File: src/rtl/mem_ctrl_rr.sv
// mem_ctrl_rr: buffers one request per channel, arbitrates round-robin onto main memory, routes read responses back by channel ID (MEM_CTRL_RR_PERF_EN adds grant/stall counters)
module mem_ctrl_rr #(
  parameter int N_CHAN = 2,
  parameter int ADDR_W = 32,
  parameter int BLOCK_BYTES = 8,
  localparam int BLOCK_DATA_W = 8 * BLOCK_BYTES,
  localparam int BLOCK_ADDR_W = ADDR_W - $clog2(BLOCK_BYTES),
  localparam int CHAN_ID_W = (N_CHAN > 1) ? $clog2(N_CHAN) : 1
) (
  input  logic                           clk,
  input  logic                           rst_aL,
  input  logic [N_CHAN-1:0]              req_valid,
  input  logic [N_CHAN-1:0]              req_type,
  input  logic [N_CHAN*BLOCK_ADDR_W-1:0] req_block_addr,
  input  logic [N_CHAN*BLOCK_DATA_W-1:0] req_block_data,
  output logic [N_CHAN-1:0]              req_ready,
  output logic [N_CHAN-1:0]              resp_valid,
  output logic [BLOCK_DATA_W-1:0]        resp_block_data,
  output logic                           mem_req_valid,
  output logic [CHAN_ID_W-1:0]           mem_req_chan_id,
  output logic                           mem_req_type,
  output logic [BLOCK_ADDR_W-1:0]        mem_req_block_addr,
  output logic [BLOCK_DATA_W-1:0]        mem_req_block_data,
  input  logic                           mem_resp_valid,
  input  logic [CHAN_ID_W-1:0]           mem_resp_chan_id,
  input  logic [BLOCK_DATA_W-1:0]        mem_resp_block_data,
  output logic                           err_unexpected_resp
`ifdef MEM_CTRL_RR_PERF_EN
  ,
  output logic [N_CHAN*32-1:0]           perf_grant_cnt,
  output logic [N_CHAN*32-1:0]           perf_stall_cnt
`endif
);
  typedef enum logic [1:0] {IDLE, PEND, WAIT_RESP} state_e;
  state_e                  state_q [N_CHAN];
  state_e                  state_d [N_CHAN];
  logic [N_CHAN-1:0]       type_q, type_d;
  logic [BLOCK_ADDR_W-1:0] addr_q [N_CHAN];
  logic [BLOCK_ADDR_W-1:0] addr_d [N_CHAN];
  logic [BLOCK_DATA_W-1:0] data_q [N_CHAN];
  logic [BLOCK_DATA_W-1:0] data_d [N_CHAN];
  logic [CHAN_ID_W-1:0]    ptr_q, ptr_d;
  logic                    grant_any;
  logic [CHAN_ID_W-1:0]    grant_idx;
  logic [N_CHAN-1:0]       grant, hit;
  logic                    mem_req_valid_q, mem_req_valid_d;
  logic [CHAN_ID_W-1:0]    mem_req_chan_id_q, mem_req_chan_id_d;
  logic                    mem_req_type_q, mem_req_type_d;
  logic [BLOCK_ADDR_W-1:0] mem_req_addr_q, mem_req_addr_d;
  logic [BLOCK_DATA_W-1:0] mem_req_data_q, mem_req_data_d;
  logic [N_CHAN-1:0]       resp_valid_q, resp_valid_d;
  logic [BLOCK_DATA_W-1:0] resp_data_q, resp_data_d;
  logic                    err_q, err_d;

  // Round-robin search for the first pending channel after the last grant
  always_comb begin
    grant_any = 1'b0;
    grant_idx = '0;
    for (int k = 1; k <= N_CHAN; k++) begin
      for (int i = 0; i < N_CHAN; i++) begin
        if (!grant_any && state_q[i] == PEND && i == (int'(ptr_q) + k) % N_CHAN) begin
          grant_any = 1'b1;
          grant_idx = CHAN_ID_W'(i);
        end
      end
    end
    for (int i = 0; i < N_CHAN; i++) grant[i] = grant_any && grant_idx == CHAN_ID_W'(i);
    ptr_d = grant_any ? grant_idx : ptr_q;
  end

  // Per-channel request buffer and IDLE/PEND/WAIT_RESP sequencing
  always_comb begin
    for (int i = 0; i < N_CHAN; i++) begin
      hit[i] = mem_resp_valid && mem_resp_chan_id == CHAN_ID_W'(i) && state_q[i] == WAIT_RESP;
      req_ready[i] = state_q[i] == IDLE;
      state_d[i] = state_q[i];
      type_d[i] = type_q[i];
      addr_d[i] = addr_q[i];
      data_d[i] = data_q[i];
      if (state_q[i] == IDLE && req_valid[i]) begin
        state_d[i] = PEND;
        type_d[i] = req_type[i];
        addr_d[i] = req_block_addr[i*BLOCK_ADDR_W +: BLOCK_ADDR_W];
        data_d[i] = req_block_data[i*BLOCK_DATA_W +: BLOCK_DATA_W];
      end
      if (grant[i]) state_d[i] = type_q[i] ? IDLE : WAIT_RESP;
      if (hit[i]) state_d[i] = IDLE;
    end
  end

  // Next values of the registered memory request, response pulse and sticky error
  always_comb begin
    mem_req_valid_d = grant_any;
    mem_req_chan_id_d = grant_idx;
    mem_req_type_d = 1'b0;
    mem_req_addr_d = '0;
    mem_req_data_d = '0;
    for (int i = 0; i < N_CHAN; i++) begin
      if (grant[i]) begin
        mem_req_type_d = type_q[i];
        mem_req_addr_d = addr_q[i];
        mem_req_data_d = data_q[i];
      end
    end
    resp_valid_d = hit;
    resp_data_d = |hit ? mem_resp_block_data : '0;
    err_d = err_q | (mem_resp_valid & ~|hit);
  end

  // State registers; reset drops every buffered and in-flight request
  always_ff @(posedge clk or negedge rst_aL) begin
    if (!rst_aL) begin
      for (int i = 0; i < N_CHAN; i++) begin
        state_q[i] <= IDLE;
        addr_q[i] <= '0;
        data_q[i] <= '0;
      end
      type_q <= '0;
      ptr_q <= CHAN_ID_W'(N_CHAN - 1);
      mem_req_valid_q <= 1'b0;
      mem_req_chan_id_q <= '0;
      mem_req_type_q <= 1'b0;
      mem_req_addr_q <= '0;
      mem_req_data_q <= '0;
      resp_valid_q <= '0;
      resp_data_q <= '0;
      err_q <= 1'b0;
    end else begin
      for (int i = 0; i < N_CHAN; i++) begin
        state_q[i] <= state_d[i];
        addr_q[i] <= addr_d[i];
        data_q[i] <= data_d[i];
      end
      type_q <= type_d;
      ptr_q <= ptr_d;
      mem_req_valid_q <= mem_req_valid_d;
      mem_req_chan_id_q <= mem_req_chan_id_d;
      mem_req_type_q <= mem_req_type_d;
      mem_req_addr_q <= mem_req_addr_d;
      mem_req_data_q <= mem_req_data_d;
      resp_valid_q <= resp_valid_d;
      resp_data_q <= resp_data_d;
      err_q <= err_d;
    end
  end

  assign mem_req_valid = mem_req_valid_q;
  assign mem_req_chan_id = mem_req_chan_id_q;
  assign mem_req_type = mem_req_type_q;
  assign mem_req_block_addr = mem_req_addr_q;
  assign mem_req_block_data = mem_req_data_q;
  assign resp_valid = resp_valid_q;
  assign resp_block_data = resp_data_q;
  assign err_unexpected_resp = err_q;

`ifdef MEM_CTRL_RR_PERF_EN
  logic [31:0] grant_cnt_q [N_CHAN];
  logic [31:0] grant_cnt_d [N_CHAN];
  logic [31:0] stall_cnt_q [N_CHAN];
  logic [31:0] stall_cnt_d [N_CHAN];

  // Saturating per-channel grant and pending-without-grant counters
  always_comb begin
    for (int i = 0; i < N_CHAN; i++) begin
      grant_cnt_d[i] = grant_cnt_q[i] + 32'(grant[i] && grant_cnt_q[i] != '1);
      stall_cnt_d[i] = stall_cnt_q[i] + 32'(state_q[i] == PEND && !grant[i] && stall_cnt_q[i] != '1);
      perf_grant_cnt[i*32 +: 32] = grant_cnt_q[i];
      perf_stall_cnt[i*32 +: 32] = stall_cnt_q[i];
    end
  end

  // Counter registers
  always_ff @(posedge clk or negedge rst_aL) begin
    if (!rst_aL) begin
      for (int i = 0; i < N_CHAN; i++) begin
        grant_cnt_q[i] <= '0;
        stall_cnt_q[i] <= '0;
      end
    end else begin
      for (int i = 0; i < N_CHAN; i++) begin
        grant_cnt_q[i] <= grant_cnt_d[i];
        stall_cnt_q[i] <= stall_cnt_d[i];
      end
    end
  end
`endif
endmodule

File: config.mk
export PLATFORM = ihp-sg13g2
export DESIGN_NAME = mem_ctrl_rr
export DESIGN_NICKNAME = d
export VERILOG_FILES = /design/src/rtl/mem_ctrl_rr.sv
export SDC_FILE = /design/constraint.sdc
export NUM_CORES = 1
export LEC_CHECK = 0
export BUFFER_PORTS_ARGS = -buffer_cell sg13g2_buf_2
export CAP_MARGIN = 40
export CELL_PAD_IN_SITES_DETAIL_PLACEMENT = 1
export CELL_PAD_IN_SITES_GLOBAL_PLACEMENT = 1
export CORE_UTILIZATION = 30
export DETAILED_ROUTE_END_ITERATION = 10
export PLACE_DENSITY_LB_ADDON = 0.25
export SLEW_MARGIN = 20
export SYNTH_ARGS = -nofsm -noshare
export SYNTH_HDL_FRONTEND = slang
export SYNTH_SLANG_ARGS = --single-unit
export TNS_END_PERCENT = 1
File: constraint.sdc
create_clock -name clk -period 1.8 [get_ports clk]
set_clock_uncertainty 0.15 [all_clocks]
set_input_delay 0.18 -clock clk [delete_from_list [all_inputs] [get_ports clk]]
set_output_delay 0.18 -clock clk [all_outputs]
set_load 0.1 [all_outputs]
Word level (Yosys, flattened, before mapping)
Index checks and enable logic that the tools add are counted.
{"block": "totals", "ff_bits": 356, "input_bits": 258, "output_inout_bits": 165, "elab_cells": 79}
{"block": "classes", "n_addsub": 2, "eq_ne": 6, "muxes": 22, "n_bitwise": 6, "reduce_logical": 26}
{"op": "64-bit 2-to-1 mux", "count": 3}
{"op": "32-bit zero test", "count": 2}
{"op": "29-bit 2-to-1 mux", "count": 2}
{"op": "2-bit 2-to-1 mux", "count": 8}
{"op": "1-bit logical AND", "count": 15}
{"op": "1-bit 2-to-1 mux", "count": 9}
{"op": "3-bit nonzero test", "count": 2}
{"op": "2-bit by 1-bit == test with 1-bit output, second input constant", "count": 2}
{"op": "2-bit == test, first input constant", "count": 2}
{"op": "2-bit == test, second input constant", "count": 2}
{"op": "1-bit zero test", "count": 4}
{"op": "2-bit zero test", "count": 2}
{"op": "1-bit adder, second input constant", "count": 2}
{"op": "1-bit bitwise AND, first input constant", "count": 2}
{"op": "1-bit inverter", "count": 2}
{"op": "2-bit OR reduction", "count": 1}
{"op": "1-bit bitwise AND", "count": 1}
{"op": "1-bit OR", "count": 1}

Logic depth before layout (Yosys ltp)
Gate-level depths: netlist of run 1.
{"block": "logic_depth", "word_depth": 21, "depth_mapped": 8, "ltp_nobuf": 4}

Worst setup path before layout of run 1
Ideal clock, no wire load.
{"block": "synth_path", "path_type": "flip-flop to output port", "from": "reg state_q[0] in the netlist's numbering", "to": "out req_ready[1]", "t_arrival_ps": 865, "required_time_ps": 1470, "setup_slack_ps": 605, "stages_incl_launch_ff": 3, "path_buffers": 1, "cell_sequence": "dfrbpq_1 > buf_2 > nor2_1"}
{"block": "synth_via", "elab_chain_cells": 1}
{"element": "from (decl)", "line": "35", "source": "state_e state_q [N_CHAN];"}
{"element": "from (signal, indexed assignment)", "line": "130", "source": "state_q[i] <= state_d[i];"}
{"element": "2-bit zero test", "line": "75", "source": "req_ready[i] = state_q[i] == IDLE;"}
{"element": "to (decl)", "line": "16", "source": "output logic [N_CHAN-1:0] req_ready,"}
Every way passes these cells.

Final worst setup path of run 1
{"block": "layout_path", "from": "in req_valid[0]", "to": "reg data_q[65] in the netlist's numbering"}
{"block": "layout_via", "elab_chain_cells": 1}
{"element": "from (decl)", "line": "12", "source": "input logic [N_CHAN-1:0] req_valid,"}
{"element": "1-bit logical AND", "line": "80", "source": "if (state_q[i] == IDLE && req_valid[i]) begin"}
{"element": "to (signal, indexed assignment)", "line": "132", "source": "data_q[i] <= data_d[i];"}
{"element": "to (decl)", "line": "40", "source": "logic [BLOCK_DATA_W-1:0] data_q [N_CHAN];"}
Every way passes these cells.
A chain may end at the register's enable or synchronous reset.

==> key figures, run 1 <==
Routing
  • DR pass1 iterations: 4
  • # DRC: 0
  • Highest routed layer: Metal4
  • Wirelength per Cell: 35.5 µm
  • Vias per cell: 5.43
  • DR iter-0 viols: 431
  • Metal4 WL: 345 µm
  • Metal2 Wirelength: 34500 µm
  • Vias: 10300
  • Post-Route WL: 67600 µm
  • Metal3 WL: 32700 µm
  • Routed Antenna Nets: 0

Setup path
  • Worst Path Max Fanout: 8
  • Crit Path Class: in2reg
  • CP Launch Type: input port
  • Reg2reg end: mem_req_block_addr[1]$_DFF_PN0_
  • Reg2Reg Depth: 6
  • Worst R2R Start: state_q[2]$_DFFE_PN0P_
  • Critical Path RT: 1.81 ns
  • WP data arrival: 1.55 ns
  • FF-to-FF setup slack: 0.30 ns
  • CP Capture Type: flop

Clock tree
  • CTS resizes: 0
  • Clock Tree Buf Depth: 3
  • TritonCTS Sinks: 356
  • Clock latency on the worst-skew pair: 0.28 ns
  • Cts bufs inserted: 54
  • CTS tree: built
  • Clock slew seen by the registers of the worst setup and hold paths: 0.03 ns
  • H-tree depth: 3
  • Clock root cell: buf_16
  • Post-CTS Setup Bufs: 0
  • Hold Buf Count CTS: 258

Timing
  • RSZ-0062 raised after global routing: no
  • Hold Vio Cnt, Final: 0
  • Max-fanout violation count: 0
  • Max Slew Vio Count: 0
  • Final clock period utilization by the worst path: 0.855
  • Final setup fails: 0
  • Slew margin rel.: 0.879
  • FMAX: 649 MHz
  • Final critical-path required period: 1.54 ns
  • Setup TNS: 0 ns
  • Worst-margin pin slew: 0.302 ns

Place
  • Port Buffers: 422
  • Placed wire-length estimate: 48800 µm
  • Dpl cell area: 29500 µm²
  • Routability Congestion: 0.610

Outcome
  • Run status: complete, no violations

Floorplan
  • Initial Util: 0.303
  • TAP cells: 0
  • Die ar.: 106000 µm²
  • Die height: 325 µm
  • Die width: 325 µm
  • Core Rows: 76
  • I/O pins: 423
  • CORE AREA: 83200 µm²

Global route
  • Overall global routing resource usage: 0.0829
  • Initial antenna violation count: 0
  • Vias in the first global route: 12000
  • GRT overflow: 0
  • First-pass GRT wire length: 98500 µm
  • Largest net degree at the start of global routing: 9

Final layout
  • Ant diodes: 0
  • Share of layout cells above drive strength 1: 0.270
  • Final instance area: 36300 µm²
  • Nets: 2158
  • Commonest non-fill, non-tap cells in the layout: 444 x buf_2, 356 x dfrbpq_1, 258 x dlygate4sd3_1, 188 x mux2_1, 163 x inv_1
  • Area growth from synthesis to layout: 43.9%
  • Final core occ: 0.436
  • Most common cell after layout, fill and taps aside: buf_2

Hold path
  • Hold Path End: err_unexpected_resp$_DFF_PN0_
  • Hold path cells: 1
  • Worst hold path class: reg2reg
  • Hold Path Origin: err_unexpected_resp$_DFF_PN0_

Yosys
  • Avg Cell Area, Syn: 23.9 µm²
  • Sequential share of the synthesized area: 0.692
  • Syn Inst Count: 1057
  • Seq cells post-synth: 356
  • Synth Cell Area: 25200 µm²
  • Net Count, Synth: 1315
  • Number of warnings issued by yosys: 1
  • Post-synth cell types: 20

Power and ir drop
  • Leakage power: 3.09 µW
  • Peak supply drop: 5170 µV
  • PwrDens: 519 nW/µm²

Run
  • Max_cap viols: 0
-- state kept, by name, indices dropped and copies added (netlist names) --
register             flops
resp_valid               2
data_q                 128
resp_block_data         64
mem_req_valid            1
err_unexpected_resp      1
mem_req_type             1
mem_req_block_data      64
mem_req_chan_id          1
addr_q                  58
type_q                   2
mem_req_block_addr      29
ptr_q                    1
state_q                  4
-- cell families after synthesis --
kind of cell / count (synthesis) / synth area share
mux: 188 / 0.135
compound gates: 105 / 0.0381
flops: 356 / 0.692
buf+inv: 229 / 0.0756
simple gates: 179 / 0.0595
-- power breakdown --
group          total, µW  internal, µW  switching, µW
Clock               6980          4610           2370
Combinational        883           575            308
Sequential         11000         10900           69.4
Total              18800         16100           2750
-- how the worst max path moves through the flow --
stage | startpoint | endpoint | slack (ns) | depth (start not counted)
5_1_grt | state_q[2]$_DFFE_PN0P_ | mem_req_block_addr[1]$_DFF_PN0_ | 0.09 | 6
4_1_cts | state_q[2]$_DFFE_PN0P_ | mem_req_block_addr[1]$_DFF_PN0_ | 0.23 | 6
6_report | req_valid[0] | data_q[65]$_DFFE_PN0P_ | 0.26 | 8
3_3_place_gp | state_q[2]$_DFFE_PN0P_ | mem_req_block_addr[5]$_DFF_PN0_ | 0.34 | 6
3_5_place_dp | state_q[2]$_DFFE_PN0P_ | mem_req_block_addr[5]$_DFF_PN0_ | 0.27 | 6
2_1_floorplan | state_q[0]$_DFFE_PN0P_ | req_ready[1] | 0.60 | 2
-- area by class of cell --
class,instances,area [µm²]
fillers,5269,46900
inverters,163,887
clock buffers,57,2590
flip-flops and latches,356,17400
multi-input cells,472,5870
repair buffers,853,9490
clock inverters,1,10.9
-- synth_stat cells --
| master | n | area (µm²) |
|---|---|---|
| a21o_1 | 1 | 12.7 |
| a21oi_1 | 1 | 9.07 |
| a22oi_1 | 3 | 32.5 |
| and2_1 | 1 | 9.07 |
| buf_1 | 12 | 87.1 |
| buf_16 | 1 | 45.4 |
| buf_2 | 20 | 181 |
| buf_4 | 8 | 116 |
| buf_8 | 25 | 590 |
| dfrbpq_1 | 356 | 17400 |
| inv_1 | 163 | 887 |
| mux2_1 | 188 | 3410 |
| nand2_1 | 2 | 14.5 |
| nand2b_1 | 7 | 63.5 |
| nand3_1 | 94 | 853 |
| nand3b_1 | 1 | 12.7 |
| nor2_1 | 70 | 508 |
| nor2b_1 | 3 | 27.2 |
| nor2b_2 | 1 | 12.7 |
| o21ai_1 | 100 | 907 |
-- stage by stage --
step                      worst slack [ns]  total power, µW  std cells  hold WS [ns]
after global routing                0.0859            19300       1902         0.142
after CTS                            0.228            18900       1902         0.126
final                                0.260            18800       1902         0.131
after floorplan                      0.605            11200       1057         0.114
after detailed placement             0.267            11600       1586         0.128
after global placement               0.345            11600       1586         0.121
-- routing by layer --
layer | global-route usage | vias to the layer above
Metal1 | - | 5429
Metal2 | 0.191 | 4865
Metal3 | 0.144 | 39
Metal4 | 0.000361 | 0
Metal5 | 0 | -
-- critical path, stage by stage --
cell and delay (ns):
dlygate4sd3_1 0.38, buf_2 0.09, nand2b_1 0.08, nor2_1 0.14, buf_8 0.14, buf_8 0.09, buf_1 0.22, mux2_1 0.22
(Power assumes the default switching activity.)
==> inputs of run 2 (changes only) <==
Settings changed: CORE_ASPECT_RATIO from default to 1.75.
==> key figures, run 2 (same netlist as run 1, synthesis figures left out) <==
Timing
  • Setup TNS: 0 ns (unchanged)
  • Final setup fails: 0 (unchanged)
  • RSZ-0062 raised after global routing: no (unchanged)
  • Slew margin rel.: 0.867 (was 0.879)
  • Max-fanout violation count: 0 (unchanged)
  • FMAX: 649 MHz (about the same)
  • Final clock period utilization by the worst path: 0.856 (was 0.855)
  • Max Slew Vio Count: 0 (unchanged)
  • Final WS setup: 0.260 ns (about the same)
  • Worst-margin pin slew: 0.333 ns (was 0.302 ns)
  • Hold Vio Cnt, Final: 0 (unchanged)
  • Final critical-path required period: 1.54 ns (about the same)

Floorplan
  • CORE AREA: 83600 µm² (was 83200 µm²)
  • Initial Util: 0.302 (was 0.303)
  • I/O pins: 423 (unchanged)
  • Die height: 419 µm (was 325 µm)
  • Die ar.: 106000 µm² (about the same)
  • TAP cells: 0 (unchanged)
  • Die width: 254 µm (was 325 µm)
  • Core Rows: 101 (was 76)

Final layout
  • Post-Layout Cell Count: 1900 (was 1902)
  • Total area of sequential cells: 17400 µm² (unchanged)
  • Max reg flops: 128 (unchanged)
  • Most flops, register: data_q (unchanged)
  • Most common cell after layout, fill and taps aside: buf_2 (unchanged)
  • Ant diodes: 0 (unchanged)
  • Filler cell count: 5285 (was 5269)
  • Area growth from synthesis to layout: 44.0% (was 43.9%)
  • Nets: 2156 (was 2158)
  • Multi-input logic area: 5870 µm² (unchanged)
  • Share of layout cells above drive strength 1: 0.277 (was 0.270)
  • Commonest non-fill, non-tap cells in the layout: 452 x buf_2, 356 x dfrbpq_1, 257 x dlygate4sd3_1, 188 x mux2_1, 163 x inv_1 (was 444 x buf_2, 356 x dfrbpq_1, 258 x dlygate4sd3_1, 188 x mux2_1, 163 x inv_1)

Place
  • Routability Congestion: 0.589 (was 0.610)
  • Cells after DPL: 1585 (was 1586)
  • Placed wire-length estimate: 48500 µm (was 48800 µm)
  • Port Buffers: 422 (unchanged)
  • Post-Place Setup Slack: 0.176 ns (was 0.267 ns)

Clock tree
  • Clock root cell: buf_16 (unchanged)
  • CTS tree: built (unchanged)
  • Clock slew seen by the registers of the worst setup and hold paths: 0.03 ns (about the same)
  • H-tree depth: 3 (unchanged)
  • TritonCTS Sinks: 356 (unchanged)
  • CTS resizes: 0 (unchanged)
  • Clock latency on the worst-skew pair: 0.28 ns (about the same)
  • Post-CTS Setup Bufs: 0 (unchanged)
  • Clock Tree Buf Depth: 3 (unchanged)
  • Cts bufs inserted: 54 (unchanged)

Setup path
  • CP Launch Type: flop (was input port)
  • Critical Path Max Stage Delay: 0.32 ns (was 0.38 ns)
  • Crit Path Class: reg2reg (was in2reg)
  • WP data arrival: 1.55 ns (about the same)
  • Critical-path cell list: nor2b_2, a21o_1, buf_2, buf_1, o21ai_1 (was dlygate4sd3_1, buf_2, nand2b_1, nor2_1, buf_8, buf_8, buf_1, mux2_1)
  • CP Capture Type: flop (unchanged)
  • Worst Path Max Fanout: 8 (unchanged)
  • Worst path slowest cell: nor2b_2 (was dlygate4sd3_1)
  • Critical Path RT: 1.81 ns (about the same)

Routing
  • # DRC: 0 (unchanged)
  • DR pass1 iterations: 4 (unchanged)
  • DR iter-0 viols: 397 (was 431)
  • Routed Antenna Nets: 0 (unchanged)
  • Wirelength per Cell: 34.6 µm (was 35.5 µm)
  • Vias: 10300 (about the same)
  • Post-Route WL: 65800 µm (was 67600 µm)
  • Vias per cell: 5.43 (about the same)

Global route
  • Largest net degree at the start of global routing: 9 (unchanged)
  • Overall global routing resource usage: 0.0808 (was 0.0829)
  • GRT overflow: 0 (unchanged)
  • Initial antenna violation count: 0 (unchanged)
  • Vias in the first global route: 12000 (about the same)
  • First-pass GRT wire length: 96700 µm (was 98500 µm)

Power and ir drop
  • PwrDens: 518 nW/µm² (was 519 nW/µm²)
  • Leakage power: 3.12 µW (was 3.09 µW)
  • Peak supply drop: 6680 µV (was 5170 µV)

Outcome
  • Run status: complete, no violations (unchanged)

Run
  • Max_cap viols: 0 (unchanged)

Hold path
  • Worst hold path class: reg2reg (unchanged)
run 2: per-stage QoR:
step	utilization	hold slack (ns)	area (µm²)	total power (µW)
floorplan	-	0.114	25200	11200
global placement	0.353	0.125	29500	11600
detailed placement	0.353	0.129	29500	11600
CTS	0.435	0.112	36300	18900
global route	0.435	0.133	36300	19300
finish	0.435	0.131	36300	18800
run 2: critical path: cells and delay by family (launching register included):
kind / cells / cell delay, ns
buf+inv: 2 / 0.41
simple gates: 1 / 0.32
compound gates: 2 / 0.29
flops: 1 / 0.24
run 2: timing repair:
item / in CTS / in global routing
hold endpoints to repair: 257 / 0
endpoints found under the setup margin: 0 / 0
hold buffers: 257 / 0
run 2: power by group:
group | total (µW) | switching, µW | internal [µW]
Sequential | 11000 | 69.8 | 10900
Clock | 6980 | 2370 | 4610
Combinational | 877 | 299 | 578
Total | 18800 | 2740 | 16100
run 2: final cells by class:
| type | count | share of cell area |
|---|---|---|
| Clock buffer | 57 | 0.0712 |
| Clock inverter | 1 | 0.000300 |
| Inverter | 163 | 0.0244 |
| Multi-Input combinational cell | 472 | 0.162 |
| Sequential cell | 356 | 0.480 |
| Timing Repair Buffer | 851 | 0.262 |
run 2: layer usage:
layer   wire, µm  GRT usage  vias up
Metal5         0          0        -
Metal2     34600      0.195     4829
Metal4       402   0.000964        0
Metal3     30800      0.133       58
Metal1         -          -     5433
run 2: worst paths after layout:
kind / startpoint / endpoint / slack (ns) / cells past startpoint
max reg2reg: state_q[2]$_DFFE_PN0P_ / mem_req_block_data[36]$_DFF_PN0_ / 0.26 / 5
min reg2reg: data_q[94]$_DFFE_PN0P_ / mem_req_block_data[30]$_DFF_PN0_ / 0.13 / 2
min: data_q[94]$_DFFE_PN0P_ / mem_req_block_data[30]$_DFF_PN0_ / 0.13 / 2
max in group asynchronous: rst_aL / mem_req_block_data[26]$_DFF_PN0_ / 0.79 / 4
min in group asynchronous: rst_aL / mem_req_block_data[54]$_DFF_PN0_ / 0.21 / 2
max: state_q[2]$_DFFE_PN0P_ / mem_req_block_data[36]$_DFF_PN0_ / 0.26 / 5
==> inputs of run 3 (changes only) <==
Clock period 1.8 ns to 1.4 ns, I/O delays scaled along.
==> key figures, run 3 (same netlist as run 1, synthesis figures left out) <==
Outcome
  • Run status: complete, no violations (unchanged)

Floorplan
  • CORE AREA: 83600 µm² (unchanged)
  • Die ar.: 106000 µm² (unchanged)
  • Die width: 254 µm (unchanged)
  • Initial Util: 0.302 (unchanged)
  • Die height: 419 µm (unchanged)
  • TAP cells: 0 (unchanged)
  • I/O pins: 423 (unchanged)
  • Core Rows: 101 (unchanged)

Setup path
  • Critical Path RT: 1.41 ns (was 1.81 ns)
  • CP Launch Point: req_valid[0] (was state_q[2]$_DFFE_PN0P_)
  • Worst R2R Start: state_q[3]$_DFFE_PN0P_ (was state_q[2]$_DFFE_PN0P_)
  • WP buf/inv: 4 (was 2)
  • Critical Path Max Stage Delay: 0.36 ns (was 0.32 ns)
  • CP Launch Type: input port (was flop)
  • Delay-heaviest family, CP: buffers and inverters (unchanged)
  • Worst Path Max Fanout: 8 (unchanged)
  • CP Capture Type: flop (unchanged)
  • WP data arrival: 1.35 ns (was 1.55 ns)
  • Crit Path Class: in2reg (was reg2reg)
  • Critical-path cell list: dlygate4sd3_1, buf_2, nand2b_1, nor2_2, buf_8, buf_1, mux2_1 (was nor2b_2, a21o_1, buf_2, buf_1, o21ai_1)
  • Worst path slowest cell: dlygate4sd3_1 (was nor2b_2)

Power and ir drop
  • PwrDens: 659 nW/µm² (was 518 nW/µm²)
  • Peak supply drop: 9920 µV (was 6680 µV)
  • Leakage power: 3.11 µW (was 3.12 µW)

Clock tree
  • CTS tree: built (unchanged)
  • Clock slew seen by the registers of the worst setup and hold paths: 0.03 ns (about the same)
  • Clock latency on the worst-skew pair: 0.27 ns (was 0.28 ns)
  • Cts bufs inserted: 54 (unchanged)
  • Clock root cell: buf_16 (unchanged)
  • TritonCTS Sinks: 356 (unchanged)
  • Clock Tree Buf Depth: 3 (unchanged)
  • H-tree depth: 3 (unchanged)

Run
  • Max_cap viols: 0 (unchanged)

Timing
  • Worst hold slack: 0.0774 ns (was 0.131 ns)
  • RSZ-0062 raised after global routing: yes (was no)
  • Setup TNS: 0 ns (unchanged)
  • Final clock period utilization by the worst path: 0.961
  • Max Slew Vio Count: 0 (unchanged)
  • Final WS setup: 0.0544 ns (was 0.260 ns)
  • Worst-margin pin slew: 0.255 ns (was 0.333 ns)
  • Max-fanout violation count: 0 (unchanged)
  • Slew margin rel.: 0.898 (was 0.867)
  • FMAX: 743 MHz
  • Final critical-path required period: 1.35 ns
  • Final setup fails: 0 (unchanged)
  • Hold Vio Cnt, Final: 0 (unchanged)

Global route
  • First-pass GRT wire length: 98200 µm (was 96700 µm)
  • Initial antenna violation count: 0 (unchanged)
  • Vias in the first global route: 12000 (about the same)
  • Overall global routing resource usage: 0.0823 (was 0.0808)
  • Largest net degree at the start of global routing: 9 (unchanged)
  • GRT overflow: 0 (unchanged)

Routing
  • Vias: 10400 (was 10300)
  • # DRC: 0 (unchanged)
  • DR pass1 iterations: 6 (was 4)
  • Vias per cell: 5.46 (was 5.43)
  • Post-Route WL: 66900 µm (was 65800 µm)
  • DR iter-0 viols: 323 (was 397)
  • Routed Antenna Nets: 0 (unchanged)
  • Wirelength per Cell: 35.1 µm (was 34.6 µm)

Place
  • Placed wire-length estimate: 49400 µm (was 48500 µm)
  • Post-Place Setup Slack: -0.0608 ns (was 0.176 ns)
  • Port Buffers: 422 (unchanged)
  • Routability Congestion: 0.596 (was 0.589)

Final layout
  • Commonest non-fill, non-tap cells in the layout: 477 x buf_2, 355 x dfrbpq_1, 257 x dlygate4sd3_1, 188 x mux2_1, 163 x inv_1 (was 452 x buf_2, 356 x dfrbpq_1, 257 x dlygate4sd3_1, 188 x mux2_1, 163 x inv_1)
  • Max reg flops: 128 (unchanged)
  • Ant diodes: 0 (unchanged)
  • Most common cell after layout, fill and taps aside: buf_2 (unchanged)
  • Final core occ: 0.440 (was 0.435)
  • Share of layout cells above drive strength 1: 0.302 (was 0.277)
  • Most flops, register: data_q (unchanged)
  • Nets: 2163 (was 2156)
  • Area growth from synthesis to layout: 45.8% (was 44.0%)

Hold path
  • Worst hold path class: in2async (was reg2reg)
## run 3: power by group
group,switching (µW),total [µW],internal (µW)
combinational,389,1140,749
sequential,88.6,14100,14000
clock,3070,8990,5920
total,3540,24200,20700
## run 3: per-stage QoR
| step | power (µW) | cells | instance area (µm²) |
|---|---|---|---|
| detailed placement | 14900 | 1590 | 29900 |
| CTS | 24400 | 1905 | 36700 |
| finish | 24200 | 1907 | 36800 |
| global route | 24900 | 1907 | 36800 |
| global placement | 14900 | 1587 | 29900 |
| floorplan | 14400 | 1057 | 25200 |
## run 3: routing by layer
metal	track usage	routed length [µm]	up-vias
Metal5	0	0	-
Metal4	0.000482	276	0
Metal3	0.134	31200	54
Metal2	0.200	35400	4911
Metal1	-	-	5448
## run 3: path summary, 6_finish.rpt
check	endpoint	slack [ns]	depth (start not counted)
worst max-delay path	data_q[118]$_DFFE_PN0P_	0.05	7
worst min-delay path	resp_block_data[33]$_DFF_PN0_	0.08	2
worst max register to register	data_q[118]$_DFFE_PN0P_	0.08	5
worst min register to register	mem_req_block_data[12]$_DFF_PN0_	0.13	2
max in group asynchronous	addr_q[7]$_DFFE_PN0P_	0.53	4
min in group clk	mem_req_block_data[12]$_DFF_PN0_	0.13	2
## run 3: what timing repair did
action,CTS,global route
gates resized for setup,3,6
endpoints found under the setup margin,19,85
endpoints found under the hold margin,258,0
hold buffers,257,0
setup buffers,0,2
pin swaps,0,0
## run 3: layout make-up
type,count,area (µm²)
Fill cell,5236,46800
Sequential cell,356,17400
Timing Repair Buffer,858,9970
Multi-Input combinational cell,472,5880
Clock buffer,57,2590
Inverter,163,887
Clock inverter,1,10.9
